This design was run with modified .lib files in place of the original ASAP7 PDK's. Gate delays, capacitances and power were changed (see the excerpt below), so these are not the results of the original ASAP7. The PDK's .lef, .gds and wire RC files are unchanged.

### src/rtl/averages_pkg.sv
// Constants and FSM state type shared by the byte packer and the 64-bit serializer.
package averages_pkg;

  localparam int unsigned BYTE_W = 8;
  localparam int unsigned NBYTES = 8;
  localparam int unsigned WORD_W = BYTE_W * NBYTES;

  typedef enum logic {
    FILL = 1'b0,
    HOLD = 1'b1
  } pack_state_t;

endpackage

### src/rtl/byte_lane_writer.sv
// Combinational lane insert: writes one byte into lane `lane` of the accumulator.
// Lane 0 is the most significant byte.
module byte_lane_writer #(
  parameter int unsigned BYTE_W = 8,
  parameter int unsigned NBYTES = 8,
  parameter int unsigned IDX_W  = 8
) (
  input  logic [BYTE_W*NBYTES-1:0] acc,
  input  logic [IDX_W-1:0]         lane,
  input  logic [BYTE_W-1:0]        data,
  output logic [BYTE_W*NBYTES-1:0] acc_next
);

  always_comb begin
    acc_next = acc;
    for (int unsigned i = 0; i < NBYTES; i++) begin
      if (lane == IDX_W'(i)) begin
        acc_next[BYTE_W*(NBYTES-i)-1 -: BYTE_W] = data;
      end
    end
  end

endmodule

### src/rtl/byte_packer_64.sv
// Packs a valid/ready byte stream MSB-first into words; a word closes when full
// or on in_last, and is held in the output register until the consumer takes it.
module byte_packer_64 #(
  parameter int unsigned BYTE_W = averages_pkg::BYTE_W,
  parameter int unsigned NBYTES = averages_pkg::NBYTES
) (
  input  logic                     clk,
  input  logic                     rst,
  input  logic [BYTE_W-1:0]        in_data,
  input  logic                     in_valid,
  input  logic                     in_last,
  output logic                     in_ready,
  output logic [BYTE_W*NBYTES-1:0] out_data,
  output logic [3:0]               out_nbytes,
  output logic                     out_valid,
  input  logic                     out_ready,
  output logic [7:0]               count,
  output logic [7:0]               word_count
);
  import averages_pkg::*;

  localparam int unsigned WORD_W = BYTE_W * NBYTES;

  pack_state_t       state;
  logic [WORD_W-1:0] acc;
  logic [WORD_W-1:0] acc_next;
  logic              accept;
  logic              close;

  // Ready depends on the state register alone, never on out_ready.
  assign in_ready = (state == FILL);
  assign accept   = in_valid & in_ready;
  assign close    = accept & (in_last | (count == 8'(NBYTES - 1)));

  byte_lane_writer #(
    .BYTE_W (BYTE_W),
    .NBYTES (NBYTES),
    .IDX_W  (8)
  ) u_lane_writer (
    .acc      (acc),
    .lane     (count),
    .data     (in_data),
    .acc_next (acc_next)
  );

  // Accumulator is cleared on every close, so unwritten lanes of a short word read as 0.
  always_ff @(posedge clk or negedge rst) begin
    if (!rst) begin
      state      <= FILL;
      acc        <= '0;
      count      <= 8'd0;
      word_count <= 8'd0;
      out_data   <= '0;
      out_nbytes <= 4'd0;
      out_valid  <= 1'b0;
    end else begin
      case (state)
        FILL: begin
          if (close) begin
            out_data   <= acc_next;
            out_nbytes <= 4'(count + 8'd1);
            out_valid  <= 1'b1;
            count      <= 8'd0;
            acc        <= '0;
            state      <= HOLD;
          end else if (accept) begin
            acc   <= acc_next;
            count <= count + 8'd1;
          end
        end
        HOLD: begin
          if (out_valid && out_ready) begin
            out_valid  <= 1'b0;
            word_count <= word_count + 8'd1;
            state      <= FILL;
          end
        end
        default: state <= FILL;
      endcase
    end
  end

endmodule

### config.mk
export PLATFORM = asap7
export DESIGN_NAME = byte_packer_64
export DESIGN_NICKNAME = d
export VERILOG_FILES = /design/src/rtl/averages_pkg.sv /design/src/rtl/byte_lane_writer.sv /design/src/rtl/byte_packer_64.sv
export SDC_FILE = /design/constraint.sdc
export NUM_CORES = 1
export LEC_CHECK = 0
export ABC_AREA = 1
export BUFFER_PORTS_ARGS = -buffer_cell BUFx2_ASAP7_75t_R
export CELL_PAD_IN_SITES_DETAIL_PLACEMENT = 0
export CELL_PAD_IN_SITES_GLOBAL_PLACEMENT = 1
export CORE_AREA = 1 1 16.6 18.4
export CORNER = TC
export CTS_CLUSTER_SIZE = 10
export DETAILED_ROUTE_END_ITERATION = 10
export DIE_AREA = 0 0 17.6 19.4
export PLACE_DENSITY_LB_ADDON = 0.1
export REMOVE_ABC_BUFFERS = 1
export SLEW_MARGIN = 15
export SYNTH_ARGS = -nofsm -noshare
export SYNTH_HDL_FRONTEND = slang
export SYNTH_HIERARCHICAL = 1
export SYNTH_MINIMUM_KEEP_SIZE = 0
export SYNTH_SLANG_ARGS = --single-unit
export TC_NLDM_LIB_FILES = /design/modified/asap7sc7p5t_AO_RVT_TT_nldm_211120.lib /design/modified/asap7sc7p5t_INVBUF_RVT_TT_nldm_220122.lib /design/modified/asap7sc7p5t_OA_RVT_TT_nldm_211120.lib /design/modified/asap7sc7p5t_SIMPLE_RVT_TT_nldm_211120.lib /design/modified/asap7sc7p5t_SEQ_RVT_TT_nldm_220123.lib
### constraint.sdc
# times in ps, capacitances in fF
create_clock -name clk -period 290 [get_ports clk]
set_input_delay 29 -clock clk [delete_from_list [all_inputs] [get_ports clk]]
set_output_delay 29 -clock clk [all_outputs]
set_load 1 [all_outputs]
### asap7_excerpts/config.mk
# From asap7/config.mk (excerpt)
# The design's config.mk overrides what is set with ?=.
export DONT_USE_CELLS          = *x1p*_ASAP7* *xp*_ASAP7*
export DONT_USE_CELLS          += SDF* ICG*
export IO_PLACER_H             ?= M4
export IO_PLACER_V             ?= M5
export MIN_ROUTING_LAYER       ?= M2
export MIN_CLK_ROUTING_LAYER   ?= M4
export MAX_ROUTING_LAYER       ?= M7
### asap7_excerpts/tech.lef
# From asap7/lef/asap7_tech_1x_201209.lef (excerpt)
LAYER M2
  TYPE ROUTING ;
  DIRECTION HORIZONTAL ;
  WIDTH 0.018 ;
  PITCH 0.045 0.036 ;
END M2
LAYER M3
  TYPE ROUTING ;
  DIRECTION VERTICAL ;
  PITCH 0.036 ;
  WIDTH 0.018 ;
END M3
LAYER M4
  TYPE ROUTING ;
  DIRECTION HORIZONTAL ;
  PITCH 0.048 ;
  WIDTH 0.024 ;
END M4
LAYER M5
  TYPE ROUTING ;
  DIRECTION VERTICAL ;
  PITCH 0.048 ;
  WIDTH 0.024 ;
END M5
LAYER M6
  TYPE ROUTING ;
  DIRECTION HORIZONTAL ;
  PITCH 0.064 ;
  WIDTH 0.032 ;
END M6
LAYER M7
  TYPE ROUTING ;
  DIRECTION VERTICAL ;
  PITCH 0.064 ;
  WIDTH 0.032 ;
  TYPE ROUTING ;
  DIRECTION VERTICAL ;
END M7
# From asap7/lef/asap7sc7p5t_28_R_1x_220121a.lef (excerpt)
SITE asap7sc7p5t
  CLASS CORE ;
  SIZE 0.054 BY 0.270 ;
END asap7sc7p5t
### asap7_excerpts/setRC.tcl
# From asap7/setRC.tcl (excerpt)
# Resistance in kohm and capacitance in fF, per um of wire. Final timing uses extracted values instead.
set_layer_rc -layer M2 -resistance 4.62311E-02 -capacitance 1.84542E-01
set_layer_rc -layer M3 -resistance 3.63251E-02 -capacitance 1.53955E-01
set_layer_rc -layer M4 -resistance 2.03083E-02 -capacitance 1.89434E-01
set_layer_rc -layer M5 -resistance 1.93005E-02 -capacitance 1.71593E-01
set_layer_rc -layer M6 -resistance 1.18619E-02 -capacitance 1.76146E-01
set_layer_rc -layer M7 -resistance 1.25311E-02 -capacitance 1.47030E-01
set_wire_rc -signal -resistance 3.23151E-02 -capacitance 1.73323E-01
set_wire_rc -clock -resistance 5.13971E-02 -capacitance 1.44549E-01
### asap7_excerpts/modified/cells.lib
/* modified .lib (not the original values) */
/* An excerpt, not the whole library; the values are the modified ones that the flow read. It holds,
   for a selection of cell families, the type with the most instances after synthesis of run 1. Some
   cells of the worst setup path after synthesis of run 1 are included. Delay tables are given for
   some arcs of that path, cut to the rows and columns near its slews and loads. Further tables are
   examples, with their first few index points only. All files have the units and conditions of the
   first. Other cells, attributes and tables are omitted. */
/* /design/modified/asap7sc7p5t_AO_RVT_TT_nldm_211120.lib (modified) */
library (asap7sc7p5t_AO_RVT_TT_nldm_211120) {
  delay_model : table_lookup;
  capacitive_load_unit (1,ff);
  leakage_power_unit : "1pW";
  time_unit : "1ps";
  voltage_unit : "1V";
  nom_voltage : 0.7;
  lu_table_template (delay_template_7x7_x1) {
    variable_1 : input_net_transition;
    variable_2 : total_output_net_capacitance;
  }
  power_lut_template (power_template_7x7_x1) {
    variable_1 : input_transition_time;
    variable_2 : total_output_net_capacitance;
  }
  cell (AO21x1_ASAP7_75t_R) {
    area : 0.08748;
    leakage_power () {
      value : 163.8;
    }
    pin (Y) {
      direction : output;
      function : "(A1 * A2) + (B)";
      internal_power () {
        related_pin : "B";
        when : "(!A1 * !A2)";
        rise_power (power_template_7x7_x1) {
          index_1 ("5, 10, 20");
          index_2 ("0.72, 1.44, 2.88");
          values ( \
            "0.155651, 0.161894, 0.167005", \
            "0.149244, 0.155135, 0.160434", \
            "0.142967, 0.147932, 0.154619" \
          );
        }
      }
    }
    pin (A1) {
      direction : input;
      capacitance : 0.689471;
      rise_capacitance : 0.689471;
      fall_capacitance : 0.678874;
    }
    pin (A2) {
      direction : input;
      capacitance : 0.706825;
      rise_capacitance : 0.706825;
      fall_capacitance : 0.706316;
    }
    pin (B) {
      direction : input;
      capacitance : 0.707714;
      rise_capacitance : 0.699992;
      fall_capacitance : 0.707714;
    }
  }
  cell (AOI21x1_ASAP7_75t_R) {
    area : 0.11664;
    pin (Y) {
      direction : output;
      function : "(!A1 * !B) + (!A2 * !B)";
      timing () {
        related_pin : "A1";
        timing_sense : negative_unate;
        timing_type : combinational;
        cell_rise (delay_template_7x7_x1) {
          index_1 ("5, 10, 20, 40");
          index_2 ("1.44, 2.88");
          values ( \
            "9.79224, 14.1809", \
            "10.7612, 15.1939", \
            "12.6972, 17.1382", \
            "15.5515, 20.8408" \
          );
        }
      }
    }
    pin (A1) {
      direction : input;
      capacitance : 1.37952;
      rise_capacitance : 1.36255;
      fall_capacitance : 1.37952;
    }
    pin (A2) {
      direction : input;
      capacitance : 1.19448;
      rise_capacitance : 1.19448;
      fall_capacitance : 1.19346;
    }
    pin (B) {
      direction : input;
      capacitance : 1.40662;
      rise_capacitance : 1.40662;
      fall_capacitance : 1.40418;
    }
  }
}
/* /design/modified/asap7sc7p5t_INVBUF_RVT_TT_nldm_220122.lib (modified) */
library (asap7sc7p5t_INVBUF_RVT_TT_nldm_211120) {
  lu_table_template (delay_template_7x7_x1) {
    variable_1 : input_net_transition;
    variable_2 : total_output_net_capacitance;
  }
  power_lut_template (power_template_7x7_x1) {
    variable_1 : input_transition_time;
    variable_2 : total_output_net_capacitance;
  }
  cell (BUFx12f_ASAP7_75t_R) {
    area : 0.26244;
    pin (Y) {
      direction : output;
      function : "A";
      timing () {
        related_pin : "A";
        timing_sense : positive_unate;
        timing_type : combinational;
        cell_fall (delay_template_7x7_x1) {
          index_1 ("40, 80");
          index_2 ("5.76, 11.52, 23.04");
          values ( \
            "23.1746, 25.2209, 28.613", \
            "30.0368, 32.2502, 35.7948" \
          );
        }
      }
    }
    pin (A) {
      direction : input;
      capacitance : 3.0926;
      rise_capacitance : 3.0926;
      fall_capacitance : 3.09066;
    }
  }
  cell (BUFx2_ASAP7_75t_R) {
    area : 0.0729;
    leakage_power () {
      value : 241.474;
    }
    pin (Y) {
      direction : output;
      function : "A";
    }
    pin (A) {
      direction : input;
      capacitance : 0.705248;
      rise_capacitance : 0.705248;
      fall_capacitance : 0.705184;
    }
  }
  cell (INVx1_ASAP7_75t_R) {
    area : 0.04374;
    leakage_power () {
      value : 77.2498;
    }
    pin (Y) {
      direction : output;
      function : "!A";
      timing () {
        related_pin : "A";
        timing_sense : negative_unate;
        timing_type : combinational;
        cell_rise (delay_template_7x7_x1) {
          index_1 ("20, 40");
          index_2 ("2.88, 5.76, 11.52");
          values ( \
            "15.0269, 23.0448, 39.0797", \
            "20.0476, 28.3729, 44.3842" \
          );
        }
      }
      internal_power () {
        related_pin : "A";
        rise_power (power_template_7x7_x1) {
          index_1 ("5, 10, 20");
          index_2 ("0.72, 1.44");
          values ( \
            "0.133734, 0.137233", \
            "0.127861, 0.131162", \
            "0.125802, 0.127888" \
          );
        }
      }
    }
    pin (A) {
      direction : input;
      capacitance : 0.793508;
      rise_capacitance : 0.793508;
      fall_capacitance : 0.793148;
    }
  }
  cell (INVx2_ASAP7_75t_R) {
    area : 0.05832;
    pin (Y) {
      direction : output;
      function : "!A";
      timing () {
        related_pin : "A";
        timing_sense : negative_unate;
        timing_type : combinational;
        cell_fall (delay_template_7x7_x1) {
          index_1 ("5, 10, 20, 40, 80");
          index_2 ("1.44, 2.88, 5.76");
          values ( \
            "4.06431, 5.76634, 9.12343", \
            "5.18991, 6.98595, 10.3015", \
            "6.81251, 9.21395, 12.8558", \
            "8.94586, 12.265, 17.2044", \
            "11.672, 16.2633, 23.1748" \
          );
        }
      }
    }
    pin (A) {
      direction : input;
      capacitance : 1.5268;
      rise_capacitance : 1.5268;
      fall_capacitance : 1.52526;
    }
  }
}
/* /design/modified/asap7sc7p5t_SIMPLE_RVT_TT_nldm_211120.lib (modified) */
library (asap7sc7p5t_SIMPLE_RVT_TT_nldm_211120) {
  lu_table_template (delay_template_7x7_x1) {
    variable_1 : input_net_transition;
    variable_2 : total_output_net_capacitance;
  }
  cell (AND2x2_ASAP7_75t_R) {
    area : 0.08748;
    leakage_power () {
      value : 256.134;
    }
    pin (Y) {
      direction : output;
      function : "(A * B)";
      timing () {
        related_pin : "A";
        timing_sense : positive_unate;
        timing_type : combinational;
        cell_rise (delay_template_7x7_x1) {
          index_1 ("5, 10, 20");
          index_2 ("1.44, 2.88, 5.76");
          values ( \
            "18.0519, 21.3806, 27.164", \
            "19.1771, 22.4958, 28.3015", \
            "21.3217, 24.6347, 30.4256" \
          );
        }
      }
    }
    pin (A) {
      direction : input;
      capacitance : 0.628324;
      rise_capacitance : 0.628324;
      fall_capacitance : 0.611134;
    }
    pin (B) {
      direction : input;
      capacitance : 0.684219;
      rise_capacitance : 0.683832;
      fall_capacitance : 0.684219;
    }
  }
  cell (NAND2x1_ASAP7_75t_R) {
    area : 0.08748;
    leakage_power () {
      value : 191.595;
    }
    pin (Y) {
      direction : output;
      function : "(!A) + (!B)";
    }
    pin (A) {
      direction : input;
      capacitance : 1.16842;
      rise_capacitance : 1.16842;
      fall_capacitance : 1.12569;
    }
    pin (B) {
      direction : input;
      capacitance : 1.16859;
      rise_capacitance : 1.16683;
      fall_capacitance : 1.16859;
    }
  }
  cell (NAND2x2_ASAP7_75t_R) {
    area : 0.1458;
    pin (Y) {
      direction : output;
      function : "(!A) + (!B)";
      timing () {
        related_pin : "B";
        timing_sense : negative_unate;
        timing_type : combinational;
        cell_rise (delay_template_7x7_x1) {
          index_1 ("5, 10, 20");
          index_2 ("1.44, 2.88, 5.76, 11.52, 23.04");
          values ( \
            "6.59001, 8.96087, 13.5377, 22.4386, 40.0538", \
            "7.92715, 10.2762, 14.8012, 23.7311, 41.356", \
            "10.3571, 13.0279, 17.5571, 26.448, 44.1821" \
          );
        }
      }
    }
    pin (A) {
      direction : input;
      capacitance : 2.26802;
      rise_capacitance : 2.26802;
      fall_capacitance : 2.1801;
    }
    pin (B) {
      direction : input;
      capacitance : 2.40663;
      rise_capacitance : 2.40501;
      fall_capacitance : 2.40663;
    }
  }
  cell (NOR2x1_ASAP7_75t_R) {
    area : 0.08748;
    leakage_power () {
      value : 86.9866;
    }
    pin (Y) {
      direction : output;
      function : "(!A * !B)";
    }
    pin (A) {
      direction : input;
      capacitance : 1.12152;
      rise_capacitance : 1.07939;
      fall_capacitance : 1.12152;
    }
    pin (B) {
      direction : input;
      capacitance : 1.13924;
      rise_capacitance : 1.13924;
      fall_capacitance : 1.13648;
    }
  }
  cell (NOR2x2_ASAP7_75t_R) {
    area : 0.1458;
    pin (Y) {
      direction : output;
      function : "(!A * !B)";
      timing () {
        related_pin : "B";
        timing_sense : negative_unate;
        timing_type : combinational;
        cell_fall (delay_template_7x7_x1) {
          index_1 ("20, 40");
          index_2 ("2.88, 5.76, 11.52, 23.04");
          values ( \
            "16.8879, 22.6188, 33.2651, 54.4721", \
            "22.3079, 29.7674, 41.3665, 62.4789" \
          );
        }
      }
    }
    pin (A) {
      direction : input;
      capacitance : 2.16248;
      rise_capacitance : 2.08616;
      fall_capacitance : 2.16248;
    }
    pin (B) {
      direction : input;
      capacitance : 2.29693;
      rise_capacitance : 2.29693;
      fall_capacitance : 2.28874;
    }
  }
  cell (TIEHIx1_ASAP7_75t_R) {
    area : 0.04374;
    leakage_power () {
      value : 0.929443;
    }
    pin (H) {
      direction : output;
      function : "1";
    }
  }
  cell (XOR2x2_ASAP7_75t_R) {
    area : 0.16038;
    leakage_power () {
      value : 478.59;
    }
    pin (Y) {
      direction : output;
      function : "(A * !B) + (!A * B)";
      timing () {
        related_pin : "A";
        timing_sense : positive_unate;
        timing_type : combinational;
        when : "!B";
        cell_rise (delay_template_7x7_x1) {
          index_1 ("5, 10");
          index_2 ("1.44, 2.88, 5.76");
          values ( \
            "23.7412, 27.7677, 34.6683", \
            "24.9845, 29.0082, 35.9087" \
          );
        }
      }
    }
    pin (A) {
      direction : input;
      capacitance : 1.00371;
      rise_capacitance : 0.91467;
      fall_capacitance : 1.00371;
    }
    pin (B) {
      direction : input;
      capacitance : 1.05951;
      rise_capacitance : 1.05951;
      fall_capacitance : 1.05113;
    }
  }
}
/* /design/modified/asap7sc7p5t_SEQ_RVT_TT_nldm_220123.lib (modified) */
library (asap7sc7p5t_SEQ_RVT_TT_nldm_220123) {
  lu_table_template (delay_template_7x7) {
    variable_1 : input_net_transition;
    variable_2 : total_output_net_capacitance;
  }
  power_lut_template (passive_power_template_7x1) {
    variable_1 : input_transition_time;
  }
  cell (DFFASRHQNx1_ASAP7_75t_R) {
    area : 0.37908;
    leakage_power () {
      value : 311.639;
    }
    pin (QN) {
      direction : output;
      function : "IQN";
      timing () {
        related_pin : "CLK";
        timing_sense : non_unate;
        timing_type : rising_edge;
        cell_fall (delay_template_7x7) {
          index_1 ("5, 10");
          index_2 ("2.88, 5.76, 11.52");
          values ( \
            "56.4615, 67.7421, 85.8984", \
            "57.9141, 69.1946, 87.355" \
          );
        }
      }
    }
    pin (CLK) {
      direction : input;
      capacitance : 0.472157;
      rise_capacitance : 0.472157;
      fall_capacitance : 0.470318;
      internal_power () {
        when : "(!D * !RESETN * !SETN * !QN)";
        rise_power (passive_power_template_7x1) {
          index_1 ("5, 10, 20");
          values ( \
            "0.344448, 0.340699, 0.334404" \
          );
        }
      }
    }
    pin (D) {
      direction : input;
      capacitance : 0.572913;
      rise_capacitance : 0.572913;
      fall_capacitance : 0.56993;
    }
    pin (RESETN) {
      direction : input;
      capacitance : 0.754586;
      rise_capacitance : 0.754586;
      fall_capacitance : 0.75207;
    }
    pin (SETN) {
      direction : input;
      capacitance : 1.10104;
      rise_capacitance : 1.09878;
      fall_capacitance : 1.10104;
    }
    ff (IQN,IQNN) {
      clear : "!SETN";
      clocked_on : "CLK";
      next_state : "!D";
      preset : "!RESETN";
    }
  }
}
The following results are with the modified .lib, not the original.
== After elaboration in Yosys (flattened, before gate mapping) ==
Cells that the tools add are included.

* Bits in registers: 150
* Input port bits: 13

* Add/sub/neg operators: 2
* Equality and inequality tests: 9
* Mux-type cells: 18
* Bitwise operators: 4
* Reductions and logical operators: 7

{| class="wikitable"
|+ Operators by type and width
! operator !! count
|-
| $mux W64 || 2
|-
| $mux W8 || 10
|-
| $eq A8 B3 Y1 const B || 4
|-
| $add A8 B1 Y8 const B || 2
|-
| $eq A8 B2 Y1 const B || 2
|-
| $eq A8 B1 Y1 const B || 1
|-
| $logic_not A8 Y1 || 1
|-
| $reduce_and A2 Y1 || 4
|-
| $mux W1 || 4
|-
| $ne A2 B1 Y1 const B || 2
|-
| $pmux W1 S2 || 2
|-
| $and A1 B1 Y1 || 2
|-
| $reduce_bool A2 Y1 || 1
|-
| $logic_and A1 B1 Y1 || 1
|-
| $not A1 Y1 || 1
|-
| $or A1 B1 Y1 || 1
|}

== Depth between registers and ports, before layout ==
Gate-level depths: netlist of run 1.

* Depth after elaboration: 5
* Mapped depth: 10
* Depth with buffers taken out: 9

== Cells and area by module ==
The synthesis of run 1 kept the hierarchy.

{| class="wikitable"
|+ Modules (own cells, without submodules)
! module !! times used !! cells each !! area each (µm²) !! seq. area each (µm²)
|-
| byte_packer_64 || 1 || 617 || 95.193 || 56.862
|-
| byte_lane_writer || 1 || 327 || 31.347 || 0.000
|}

== Worst setup path before layout of run 1 ==
OpenSTA, ideal clock, no wires.

* Kind: register to register
* From: register count[3]
* To: register acc[32]
* Setup time: 15.8 ps
* Arrival time: 234.4 ps
* Data required time: 274.2 ps
* Path slack: 39.7 ps
* Stages on the path, launching flop included: 10
* Path buffers: 1
* Clock period less this slack: 250.3 ps
* Cell sequence: DFFASRHQNx1 > INVx1 > INVx2 > NAND2x2 > NOR2x2 > BUFx12f > AOI21x1 > INVx2 > NAND2x2 > AO22x1

{| class="wikitable"
|+ RTL lines
! element !! RTL line !! RTL
|-
| start, declared || byte_packer_64.sv:17 || <nowiki>output logic [7:0] count,</nowiki>
|-
| start signal, assigned || byte_packer_64.sv:68 || <nowiki>count <= count + 8'd1;</nowiki>
|-
| $eq A8 B2 Y1 || byte_lane_writer.sv:17 || <nowiki>if (lane == IDX_W'(i)) begin</nowiki>
|-
| $mux W8 || byte_lane_writer.sv:17 ||
|-
| named net acc_next[32] || byte_packer_64.sv:26 || <nowiki>logic [WORD_W-1:0] acc_next;</nowiki>
|-
| $mux W64 || byte_packer_64.sv:66 || <nowiki>end else if (accept) begin</nowiki>
|-
| $mux W64 || byte_packer_64.sv:59 || <nowiki>if (close) begin</nowiki>
|-
| end signal, assigned || byte_packer_64.sv:67 || <nowiki>acc <= acc_next;</nowiki>
|-
| end, declared || byte_packer_64.sv:25 || <nowiki>logic [WORD_W-1:0] acc;</nowiki>
|}

The timed path passes the listed nets, and every way through them passes these cells. The select of a mux whose other input is x is not followed.
A chain may end at the register's enable or synchronous reset.

== Worst setup path in the final report of run 1 ==
* From: register count[2]
* To: register out_data[31]

* Word-level cells in the longest chain between the ends: 4

{| class="wikitable"
|+ Ends and longest elaborated chain
! element !! RTL line !! RTL
|-
| $eq A8 B3 Y1 || byte_packer_64.sv:33 || <nowiki>assign close = accept & (in_last | (count == 8'(NBYTES - 1)));</nowiki>
|-
| $or A1 B1 Y1 || byte_packer_64.sv:33 ||
|-
| $and A1 B1 Y1 || byte_packer_64.sv:33 ||
|-
| $reduce_and A2 Y1 (no line) || -- ||
|-
| end signal, assigned || byte_packer_64.sv:60 || <nowiki>out_data <= acc_next;</nowiki>
|-
| end, declared || byte_packer_64.sv:13 || <nowiki>output logic [BYTE_W*NBYTES-1:0] out_data,</nowiki>
|}

Parallel ways exist; a longest one is shown, timed or not.

== Use of the excerpt's cells after synthesis of run 1 ==
{| class="wikitable"
|+ Instances and area
! cell !! count !! area of all instances (µm²)
|-
| INVx1 || 248 || 10.848
|-
| DFFASRHQNx1 || 150 || 56.862
|-
| AO21x1 || 119 || 10.410
|-
| NAND2x1 || 88 || 7.698
|-
| NOR2x1 || 78 || 6.823
|-
| BUFx2 || 33 || 2.406
|-
| AOI21x1 || 24 || 2.799
|-
| NOR2x2 || 9 || 1.312
|-
| XOR2x2 || 7 || 1.123
|-
| INVx2 || 7 || 0.408
|-
| NAND2x2 || 5 || 0.729
|-
| AND2x2 || 4 || 0.350
|-
| BUFx12f || 2 || 0.525
|-
| TIEHIx1 || 1 || 0.044
|-
| other types (8) || 169 || 24.203
|-
| total || 944 || 126.540
|}

== Cell delays on the worst setup path before layout of run 1 ==
OpenSTA, ideal clock, no wires.

* Kind: register to register
* Launch clock arrival: 0.0 ps

{| class="wikitable"
|+ Arcs
! cell !! timing arc !! edges !! input slew (ps) !! output load (fF) !! cell delay (ps) !! arrival at the output (ps)
|-
| DFFASRHQNx1 || CLK -> QN || rise -> fall || 0.0 || 4.11 || 59.8 || 59.8
|-
| INVx1 || A -> Y || fall -> rise || 38.6 || 5.32 || 26.7 || 86.6
|-
| INVx2 || A -> Y || rise -> fall || 37.3 || 4.81 || 15.1 || 101.6
|-
| NAND2x2 || B -> Y || fall -> rise || 17.1 || 9.19 || 22.0 || 123.7
|-
| NOR2x2 || B -> Y || rise -> fall || 36.3 || 11.37 || 39.6 || 163.2
|-
| BUFx12f || A -> Y || fall -> fall || 52.8 || 14.15 || 28.3 || 191.5
|-
| AOI21x1 || A1 -> Y || fall -> rise || 12.9 || 1.53 || 11.6 || 203.1
|-
| INVx2 || A -> Y || rise -> fall || 15.8 || 2.41 || 7.6 || 210.7
|-
| NAND2x2 || B -> Y || fall -> rise || 8.3 || 1.21 || 7.1 || 217.8
|-
| AO22x1 || B2 -> Y || rise -> rise || 11.3 || 0.57 || 16.7 || 234.4
|}

* Arrival time: 234.4 ps
* Data required time: 274.2 ps
* Path slack: 39.7 ps

The following results are with the modified .lib, not the original.
==> load_flow_metrics.sql, run 1 <==
INSERT INTO impl_metrics (metric_group, metric, value, unit) VALUES
('timing', 'period_minus_slack', '303', 'ps'),
('yosys', 'netlist-cell-type-count', '22', ''),
('yosys', 'ys_async_sr_fraction', '100', '%'),
('die', 'rows', '64', ''),
('cells_and_area', 'antenna_cells', '0', ''),
('detailed_routing', 'm3WireLength', '1.23', 'mm'),
('yosys', 'synthesis.area_per_instance', '0.134', 'um2'),
('placed_design', 'dp.final_hpwl', '1.56', 'mm'),
('placed_design', 'port_buffers', '98', ''),
('clock_tree', 'cts_tree', 'done', ''),
('pwr', 'leakage', '161', 'nW'),
('timing', 'timing_hold_violations_final', '0', ''),
('cells_and_area', 'fillers', '1559', ''),
('worst_setup_path', 'crit_type', 'reg -> reg', ''),
('clock_tree', 'clk_pin_slew', '13', 'ps'),
('clock_tree', 'cts-root-to-sink-buffers', '2', ''),
('placed_design', 'dp.cells', '1281', ''),
('worst_setup_path', 'worstPathMaxFanout', '84', ''),
('die', 'die_height', '19.4', 'um'),
('die', 'fp.dieArea', '341', 'um2'),
('detailed_routing', 'drt-vias-per-instance', '6.28', ''),
('worst_setup_path', 'critPathLaunchType', 'flip-flop', ''),
('detailed_routing', 'num_vias', '8286', ''),
('grt', 'grt_first_pass_wirelength', '3.84', 'mm'),
('detailed_routing', 'm4_length', '168', 'um'),
('detailed_routing', 'avgRoutedWirePerCell', '1.83', 'um'),
('placed_design', 'post_dp_cell_area', '141', 'um2'),
('flow_run', 'drv.max_cap_violation_count', '0', ''),
('yosys', 'post_synth_inst_count', '944', ''),
('detailed_routing', 'drc_viols', '0', ''),
('grt', 'number_of_global_route_vias_before_repair', '7519', ''),
('worst_setup_path', 'reg2regPathDepth', '8', ''),
('timing', 'fin_worst_skew', '6.42', 'ps'),
('timing', 'finalCritPeriodShare', '104', '%'),
('yosys', 'synthesis.area', '127', 'um2'),
('cells_and_area', 'drive_gt1_share', '16.3', '%'),
('clock_tree', 'cts_made_buffers', '17', ''),
('worst_setup_path', 'worst_ep_arrival_time', '372', 'ps'),
('timing', 'timing.max_slew.rel_slack', '35.1', '%'),
('grt', 'grt_usage', '8.77', '%'),
('cells_and_area', 'ff_latch_area', '56.9', 'um2'),
('worst_setup_path', 'ff2ff_setup_slack', '-13', 'ps'),
('yosys', 'yosys_register_bits', '150', ''),
('clock_tree', 'tritoncts_num_sinks', '150', ''),
('cells_and_area', 'stdcell_count', '1320', ''),
('cells_and_area', 'layout-area-overhead-vs-synth', '16.5', '%'),
('clock_tree', 'buffers_inserted_during_post_cts_setup_optimization', '0', ''),
('worst_setup_path', 'worstReg2RegEnd', 'out_data[31]', ''),
('detailed_routing', 'routedLengthm2', '970', 'um'),
('detailed_routing', 'detailedRoute.firstPassIterationCount', '3', ''),
('run_status', 'status', 'complete, but fails checks', ''),
('min_path', 'min-delay-path-class', 'in -> async', ''),
('worst_setup_path', 'critPathCaptureType', 'flip-flop', ''),
('timing', 'worstMarginPinSlew', '208', 'ps'),
('yosys', 'yosys-top-cells-area', 'DFFASRHQNx1, NAND3x1, INVx1, AO21x1, AO22x1', ''),
('die', 'boundaryPins', '99', ''),
('timing', 'finalSetupViolations', '15', ''),
('detailed_routing', 'postRouteAntennaNets', '0', ''),
('pwr', 'power-per-cell-area', '18500', 'nW/um2'),
('clock_tree', 'cts-htree-levels', '4', ''),
('grt', 'grt_overflow', '0', ''),
('detailed_routing', 'drt_iter0_markers', '149', ''),
('timing', 'final.setup.worst_slack', '-12.9', 'ps'),
('clock_tree', 'clock_tree.root_cell', 'BUFx4', ''),
('cells_and_area', 'stdcell_area', '147', 'um2'),
('yosys', 'synth-seq-area-share', '44.9', '%'),
('die', 'core_area', '269', 'um2'),
('run_status', 'failing_checks', 'setup timing', ''),
('die', 'initial_core_util', '47.1', '%'),
('yosys', 'number_of_warnings_reported_in_the_yosys_synthesis_log', '33', ''),
('yosys', 'yosys_top_cell_area_share', '44.9', '%');
-- layout by cell type, fill, tap and decap left out, types with 2 or more instances in the layout --
cell type and instances:
INVx3 2, BUFx10 20, TIEHIx1 150, DFFASRHQNx1 150, INVx2 7, BUFx4f 4, BUFx6f 8, INVx1 248
AOI21x1 24, NOR2x1 77, INVx4 2, NAND2x2 5, NAND2x1 88, BUFx4 2, AND2x2 4, NOR2x2 10
BUFx24 3, XOR2x2 7, BUFx2 105, BUFx5 2, BUFx3 10, AO31x2 3, AO22x1 67, AO21x1 119
NAND3x1 72
-- cell usage after synthesis, types with 3 or more instances --
library cell	n
NAND2x1	88
AND2x2	4
AO31x2	3
NAND3x1	72
INVx2	7
BUFx3	12
NOR2x1	78
INVx1	248
AO21x1	119
BUFx2	33
AO22x1	67
NAND2x2	5
DFFASRHQNx1	150
NOR2x2	9
XOR2x2	7
BUFx6f	12
AOI21x1	24
-- worst max-delay path by stage --
stage                         from            to  slack (ps)  cells after the start
after floorplan           count[4]       acc[32]        -603                      8
after global placement    count[2]  out_data[55]          30                      8
after detailed placement  count[2]  out_data[55]          23                      8
after CTS                 count[2]  out_data[55]          20                      8
after global routing      count[2]   out_data[6]         0.3                      8
final                     count[2]  out_data[31]         -13                      8
-- routing by layer --
| layer | vias up | share of wire [%] | track usage (%) |
|---|---|---|---|
| M1 | 3208 | - | - |
| M2 | 4667 | 40 | 20.7 |
| M3 | 343 | 51 | 17.6 |
| M4 | 68 | 7.0 | 2.56 |
| M5 | 0 | 2.1 | 2.13 |
| M6 | 0 | 0 | 0 |
| M7 | - | 0 | 0 |
-- where the power goes --
| group | internal (mW) | leakage (nW) | total (mW) | switching (mW) |
|---|---|---|---|---|
| registers | 0.816 | 23.9 | 0.917 | 0.101 |
| logic | 0.494 | 124 | 1.05 | 0.561 |
| clock network | 0.499 | 14.0 | 0.760 | 0.261 |
| total | 1.81 | 161 | 2.73 | 0.923 |
-- kinds of logic (layout without fill, tap and decap cells) --
family	Yosys count	after routing	synth area share (%)
buffers and inverters	314	413	13.4
and+or+nand+nor	258	258	22.6
AOI/OAI and AO/OA	214	214	18.1
DFF	150	150	44.9
xor gates and xnor gates	7	7	0.887
other	1	150	0.0346
-- flip-flops by register name (all words and copies together) (netlist names) --
name	count
word_count	8
out_data	64
count	8
acc	64
out_nbytes	4
state	1
out_valid	1
-- critical path, cell delays in order, from the launching register on --
cell and delay [ps]:
DFFASRHQNx1 63, INVx2 24, NAND2x1 15, NOR2x2 17
NAND2x1 9, AOI21x1 26, BUFx24 33, NOR2x1 33
AO21x1 21
-- repair_timing --
action                                 CTS  global route
setup endpoints to repair                0            16
resized for setup                        0             1
endpoints found under the hold margin   55             0
hold buffers                             7             0
-- layout make-up --
| cell class | instances | share of cell area (%) |
|---|---|---|
| Tie cell | 150 | 4.45 |
| Clock inverter | 4 | 0.218 |
| Timing Repair Buffer | 126 | 7.33 |
| Multi-Input combinational cell | 479 | 35.7 |
| Inverter | 255 | 7.63 |
| Tap cell | 128 | 2.53 |
| Sequential cell | 150 | 38.6 |
| Clock buffer | 28 | 3.52 |
-- through the flow --
step                      TNS [ps]  hold slack, ps  util, %  total power, mW
after floorplan             -80051            11.2        -             1.72
after global placement           0            53.6     52.6             1.98
after detailed placement         0            53.4     52.6             1.98
after CTS                        0            5.89     54.8             2.75
after global routing             0            4.66     54.9             2.82
final                         -122            4.63     54.9             2.73
Power figures use the tool's default switching activity.
==> inputs of run 2 (changes only) <==
CORE_AREA = 1 1 18.1 20   (was 1 1 16.6 18.4)
CTS_CLUSTER_SIZE = not set   (was 10)
DIE_AREA = 0 0 19.1 21   (was 0 0 17.6 19.4)
The following results are with the modified .lib, not the original.
==> load_flow_metrics.sql, run 2 (synthesized netlist as in run 1, its figures left out) <==
INSERT INTO impl_metrics (metric_group, metric, value, unit) VALUES
('timing', 'fmax', '3740', 'MHz'),
('min_path', 'min_from', 'in_valid', ''),
('die', 'die_w', '19.1', 'um'),
('detailed_routing', 'drt-vias-per-instance', '6.19', ''),
('cells_and_area', 'layout-area-overhead-vs-synth', '16.5', '%'),
('cells_and_area', 'biggestRegsByFlops', 'acc x64, out_data x64', ''),
('cells_and_area', 'leading_cell_type_in_the_layout_fill_and_taps_excluded', 'INVx1', ''),
('pwr', 'vdd_ir_drop_max', '5.47', 'mV'),
('detailed_routing', 'postRouteAntennaNets', '0', ''),
('timing', 'finalCritPeriodShare', '92.3', '%'),
('clock_tree', 'buffers_inserted_during_post_cts_setup_optimization', '0', ''),
('pwr', 'cellInternalPower', '1.75', 'mW'),
('min_path', 'min-delay-path-class', 'in -> reg', ''),
('timing', 'worstMarginPinSlew', '232', 'ps'),
('worst_setup_path', 'crit_type', 'reg -> reg', ''),
('timing', 'timing_hold_violations_final', '0', ''),
('clock_tree', 'cts_tree', 'done', ''),
('pwr', 'combPwrFrac', '39.1', '%'),
('timing', 'finalSetupViolations', '0', ''),
('grt', 'grt_max_degree', '97', ''),
('placed_design', 'dp_slack', '34.4', 'ps'),
('timing', 'timing.max_slew.rel_slack', '27.5', '%'),
('detailed_routing', 'm3WireLength', '1.16', 'mm'),
('pwr', 'power-per-cell-area', '18100', 'nW/um2'),
('die', 'initial_core_util', '39.2', '%'),
('worst_setup_path', 'critPathCaptureType', 'flip-flop', ''),
('pwr', 'power.switching_fraction', '34.5', '%'),
('clock_tree', 'cts-htree-levels', '4', ''),
('clock_tree', 'clock_tree.root_cell', 'BUFx4', ''),
('timing', 'fin_worst_skew', '5.26', 'ps'),
('pwr', 'power.sequential.fraction', '34.4', '%'),
('detailed_routing', 'top_layer_used', 'M5', ''),
('die', 'fp.dieArea', '401', 'um2'),
('placed_design', 'port_buffers', '98', ''),
('clock_tree', 'cts.hold.buffers_added', '5', ''),
('pwr', 'power.net_switching', '0.919', 'mW'),
('timing', 'final.setup.worst_slack', '22.4', 'ps'),
('worst_setup_path', 'worstPathMaxFanout', '46', ''),
('clock_tree', 'cts-root-to-sink-buffers', '2', ''),
('placed_design', 'dp.final_hpwl', '1.60', 'mm'),
('grt', 'grt_usage', '7.64', '%'),
('clock_tree', 'clk-insertion-delay-late', '79', 'ps'),
('detailed_routing', 'drt_iter0_markers', '180', ''),
('placed_design', 'globalplace.congestion', '0.520', ''),
('flow_run', 'drv.max_cap_violation_count', '0', ''),
('detailed_routing', 'm4_length', '143', 'um'),
('detailed_routing', 'drc_viols', '0', ''),
('timing', 'rsz0062_at_grt', 'no', ''),
('grt', 'number_of_global_route_vias_before_repair', '7426', ''),
('clock_tree', 'tritoncts_num_sinks', '150', ''),
('run_status', 'status', 'complete, no violations', ''),
('cells_and_area', 'num-nets-final', '1197', ''),
('worst_setup_path', 'worstSetupStartpoint', 'count[5]', ''),
('grt', 'grt_overflow', '0', ''),
('cells_and_area', 'most_used_cells_in_the_layout_excluding_fill_and_tap_cells', 'INVx1, DFFASRHQNx1, TIEHIx1', ''),
('die', 'boundaryPins', '99', ''),
('detailed_routing', 'finalWirelength', '2.47', 'mm'),
('cells_and_area', 'antenna_cells', '0', ''),
('detailed_routing', 'avgRoutedWirePerCell', '1.85', 'um'),
('pwr', 'report.power.total', '2.67', 'mW'),
('detailed_routing', 'num_vias', '8273', ''),
('detailed_routing', 'detailedRoute.firstPassIterationCount', '3', ''),
('die', 'rows', '70', ''),
('clock_tree', 'clk_pin_slew', '14', 'ps'),
('worst_setup_path', 'worst_ep_arrival_time', '327', 'ps'),
('timing', 'period_minus_slack', '268', 'ps'),
('clock_tree', 'post_cts_resize_count', '0', ''),
('worst_setup_path', 'worst-endpoint-required', '350', 'ps'),
('worst_setup_path', 'ff2ff_setup_slack', '22', 'ps'),
('worst_setup_path', 'r2r_start', 'count[5]', ''),
('timing', 'final-max-slew-violation-count', '0', ''),
('pwr', 'pwr-share-clk', '26.5', '%'),
('worst_setup_path', 'critPathLaunchType', 'flip-flop', ''),
('cells_and_area', 'fillers', '1770', ''),
('grt', 'grt_first_pass_wirelength', '3.87', 'mm'),
('die', 'die_height', '21', 'um'),
('clock_tree', 'cts_made_buffers', '17', ''),
('die', 'core_area', '323', 'um2'),
('cells_and_area', 'drive_gt1_share', '16.5', '%'),
('detailed_routing', 'routedLengthm2', '1.11', 'mm'),
('pwr', 'leakage', '161', 'nW');
run 2: cell type report:
cell class | instances | area, um2 | area share (%)
flip-flops and latches | 150 | 56.9 | 38.6
multi-input cells | 479 | 52.6 | 35.7
inverters | 255 | 11.3 | 7.63
repair buffers | 131 | 11.0 | 7.43
tie cells | 150 | 6.56 | 4.45
clock buffers | 26 | 4.64 | 3.14
well taps | 140 | 4.08 | 2.77
clock inverters | 6 | 0.467 | 0.316
run 2: routing by layer:
| layer | track usage (%) | vias up |
|---|---|---|
| M7 | 0 | - |
| M6 | 0 | 0 |
| M5 | 1.90 | 0 |
| M4 | 2.15 | 56 |
| M3 | 14.6 | 293 |
| M2 | 18.9 | 4706 |
| M1 | - | 3218 |
run 2: final timing paths:
path                                 endpoint  cells past startpoint
worst max register to register        acc[28]                      8
worst max-delay path                  acc[28]                      8
worst min-delay path                 count[7]                      5
min in group asynchronous        out_data[45]                      5
max in group asynchronous             acc[17]                      5
worst min register to register  word_count[1]                      1
run 2: stage by stage:
step	instances	cell area [um2]	util, %	TNS (ps)	hold WS (ps)
floorplan	1034	127	-	-80051	11.2
global placement	1299	142	44.0	0	53.8
detailed placement	1299	142	44.0	0	53.6
CTS	1336	147	45.7	0	0.589
global route	1337	147	45.7	0	5.38
finish	1337	147	45.7	0	8.33
run 2: worst max-delay path, stage by stage, from the launching register on:
cell and delay, ps:
DFFASRHQNx1 60, INVx1 22, INVx1 10, NAND2x1 10, NOR2x1 21, BUFx6f 34
AO21x1 33, NAND2x1 10, AO22x1 19
run 2: power by group through the flow:
| stage | clock [mW] | sequential (mW) | combinational (mW) |
|---|---|---|---|
| 3_5_place_dp | 0 | 0.930 | 1.05 |
| 3_3_place_gp | 0 | 0.930 | 1.05 |
| 5_1_grt | 0.736 | 0.926 | 1.10 |
| 4_1_cts | 0.718 | 0.919 | 1.05 |
| 6_report | 0.708 | 0.917 | 1.04 |
| 2_1_floorplan | 0 | 0.919 | 0.798 |
==> inputs of run 3 (changes only) <==
==> constraint.sdc (replaced) <==
# times in ps, capacitances in fF
create_clock -name clk -period 290 [get_ports clk]
set_input_delay 43.5 -clock clk [delete_from_list [all_inputs] [get_ports clk]]
set_output_delay 43.5 -clock clk [all_outputs]
set_load 1 [all_outputs]
The following results are with the modified .lib, not the original.
==> load_flow_metrics.sql, run 3 (synthesized netlist as in run 1, its figures left out) <==
INSERT INTO impl_metrics (metric_group, metric, value, unit) VALUES
('pwr', 'power.sequential.fraction', '33.6', '%'),
('timing', 'timing_hold_violations_final', '0', ''),
('cells_and_area', 'biggestRegsByFlops', 'acc x64, out_data x64', ''),
('timing', 'timing.hold.ws', '11.0', 'ps'),
('grt', 'gr-usage-m4', '2.29', '%'),
('cells_and_area', 'antenna_cells', '0', ''),
('pwr', 'leakage', '163', 'nW'),
('clock_tree', 'tritoncts_num_sinks', '150', ''),
('die', 'boundaryPins', '99', ''),
('placed_design', 'dp.final_hpwl', '1.65', 'mm'),
('die', 'die_height', '21', 'um'),
('cells_and_area', 'drive_gt1_share', '16.3', '%'),
('die', 'core_area', '323', 'um2'),
('placed_design', 'post_dp_cell_area', '142', 'um2'),
('pwr', 'power.switching_fraction', '33.9', '%'),
('timing', 'period_minus_slack', '266', 'ps'),
('die', 'initial_core_util', '39.2', '%'),
('die', 'die_w', '19.1', 'um'),
('timing', 'finalSetupViolations', '0', ''),
('clock_tree', 'clk_pin_slew', '15', 'ps'),
('timing', 'worstMarginPinSlew', '139', 'ps'),
('grt', 'grt_overflow', '0', ''),
('clock_tree', 'cts-root-to-sink-buffers', '2', ''),
('pwr', 'combPwrFrac', '38.6', '%'),
('detailed_routing', 'drt_iter0_markers', '187', ''),
('flow_run', 'drv.max_cap_violation_count', '0', ''),
('grt', 'grt_first_pass_wirelength', '4.04', 'mm'),
('grt', 'grt.m3_usage', '15.5', '%'),
('detailed_routing', 'finalWirelength', '2.55', 'mm'),
('placed_design', 'port_buffers', '98', ''),
('detailed_routing', 'drt-vias-per-instance', '6.19', ''),
('worst_setup_path', 'critPathCaptureType', 'flip-flop', ''),
('cells_and_area', 'leading_cell_type_in_the_layout_fill_and_taps_excluded', 'INVx1', ''),
('worst_setup_path', 'reg2regPathDepth', '9', ''),
('clock_tree', 'cts_made_buffers', '17', ''),
('grt', 'global_route.usage.m2', '19.6', '%'),
('timing', 'final-max-slew-violation-count', '0', ''),
('pwr', 'cellInternalPower', '1.80', 'mW'),
('die', 'fp.dieArea', '401', 'um2'),
('pwr', 'pwr-share-clk', '27.8', '%'),
('grt', 'grt-busiest-layer', 'M2', ''),
('cells_and_area', 'layout-area-overhead-vs-synth', '16.9', '%'),
('min_path', 'min-delay-path-class', 'in -> reg', ''),
('pwr', 'report.power.total', '2.73', 'mW'),
('clock_tree', 'cts-htree-levels', '4', ''),
('pwr', 'power.net_switching', '0.925', 'mW'),
('detailed_routing', 'drc_viols', '0', ''),
('cells_and_area', 'most_used_cells_in_the_layout_excluding_fill_and_tap_cells', 'INVx1, DFFASRHQNx1, TIEHIx1', ''),
('min_path', 'worstHoldPathCells', '5', ''),
('detailed_routing', 'postRouteAntennaNets', '0', ''),
('worst_setup_path', 'crit_type', 'reg -> reg', ''),
('run_status', 'status', 'complete, no violations', ''),
('pwr', 'vdd_ir_drop_max', '5.04', 'mV'),
('clock_tree', 'buffers_inserted_during_post_cts_setup_optimization', '0', ''),
('timing', 'fmax', '3760', 'MHz'),
('detailed_routing', 'avgRoutedWirePerCell', '1.91', 'um'),
('timing', 'fin_worst_skew', '5.71', 'ps'),
('timing', 'timing.max_slew.rel_slack', '56.4', '%'),
('grt', 'grt_usage', '8.01', '%'),
('detailed_routing', 'detailedRoute.firstPassIterationCount', '4', ''),
('clock_tree', 'cts_tree', 'done', ''),
('worst_setup_path', 'worst-endpoint-required', '350', 'ps'),
('die', 'rows', '70', ''),
('worst_setup_path', 'worst_ep_arrival_time', '327', 'ps'),
('grt', 'number_of_global_route_vias_before_repair', '7556', ''),
('clock_tree', 'clock_tree.root_cell', 'BUFx4', ''),
('timing', 'rsz0062_at_grt', 'no', ''),
('worst_setup_path', 'critPathLaunchType', 'flip-flop', ''),
('timing', 'finalCritPeriodShare', '91.8', '%'),
('cells_and_area', 'num-nets-final', '1195', ''),
('cells_and_area', 'stdcell_area', '148', 'um2'),
('grt', 'grt_max_degree', '63', ''),
('worst_setup_path', 'ff2ff_setup_slack', '24', 'ps'),
('pwr', 'power-per-cell-area', '18400', 'nW/um2'),
('cells_and_area', 'stdcell_count', '1334', ''),
('placed_design', 'dp.cells', '1299', ''),
('detailed_routing', 'num_vias', '8256', ''),
('worst_setup_path', 'worstPathMaxFanout', '36', ''),
('clock_tree', 'clk-insertion-delay-late', '79', 'ps'),
('placed_design', 'globalplace.congestion', '0.533', ''),
('cells_and_area', 'fillers', '1823', '');
-- run 3: changes by cell type in the layout (fill, tap and decap cells not counted) --
cell / before / now
INVx4: 2 / 1
BUFx10: 21 / 22
BUFx4f: 3 / 2
BUFx24: 0 / 2
BUFx5: 2 / 1
BUFx2: 104 / 102
BUFx6f: 13 / 12
-- run 3: repair_timing --
action	CTS	global route
setup endpoints to repair	0	0
hold buffers	3	1
gates resized for setup	0	0
endpoints found under the hold margin	52	1
-- run 3: layout make-up --
cell class	instances	area (um2)	area share (%)
clock buffer	26	5.04	3.41
clock inverter	5	0.379	0.256
inverter	255	11.3	7.61
multi-input combinational	479	52.6	35.6
sequential	150	56.9	38.4
tap	140	4.08	2.76
tie	150	6.56	4.43
timing repair buffer	129	11.1	7.51
-- run 3: worst paths after layout --
path,from,end
worst max-delay path,count[5],acc[60]
worst min-delay path,out_ready,out_valid
worst max register to register,count[5],acc[60]
worst min register to register,word_count[1],word_count[1]
max in group asynchronous,rst,out_data[17]
min in group asynchronous,rst,out_data[45]
-- run 3: critical path, cell delays in order (launching register included) --
cell	delay, ps
DFFASRHQNx1	61
INVx1	22
INVx1	10
NAND2x1	10
NOR2x1	15
BUFx6f	24
BUFx10	31
AO21x1	27
NAND2x1	11
AO22x1	19
-- run 3: power by group through the flow --
stage          registers (mW)  logic [mW]  clock network (mW)
2_1_floorplan           0.919       0.798                   0
3_3_place_gp            0.929        1.06                   0
3_5_place_dp            0.930        1.06                   0
4_1_cts                 0.919        1.07               0.765
5_1_grt                 0.926        1.11               0.786
6_report                0.917        1.05               0.757
-- run 3: metal layers --
layer  vias to the layer above  routed length, um
M3                         268               1220
M5                           0                 52
M6                           0                  0
M7                           -                  0
M1                        3213                  -
M4                          57                140
M2                        4718               1140
-- run 3: through the flow --
stage	util, %	setup TNS (ps)	setup slack, ps
2_1_floorplan	-	-80051	-603
3_3_place_gp	44.1	0	37.1
3_5_place_dp	44.1	0	35.8
4_1_cts	45.8	0	31.6
5_1_grt	45.9	0	15.0
6_report	45.9	0	23.7
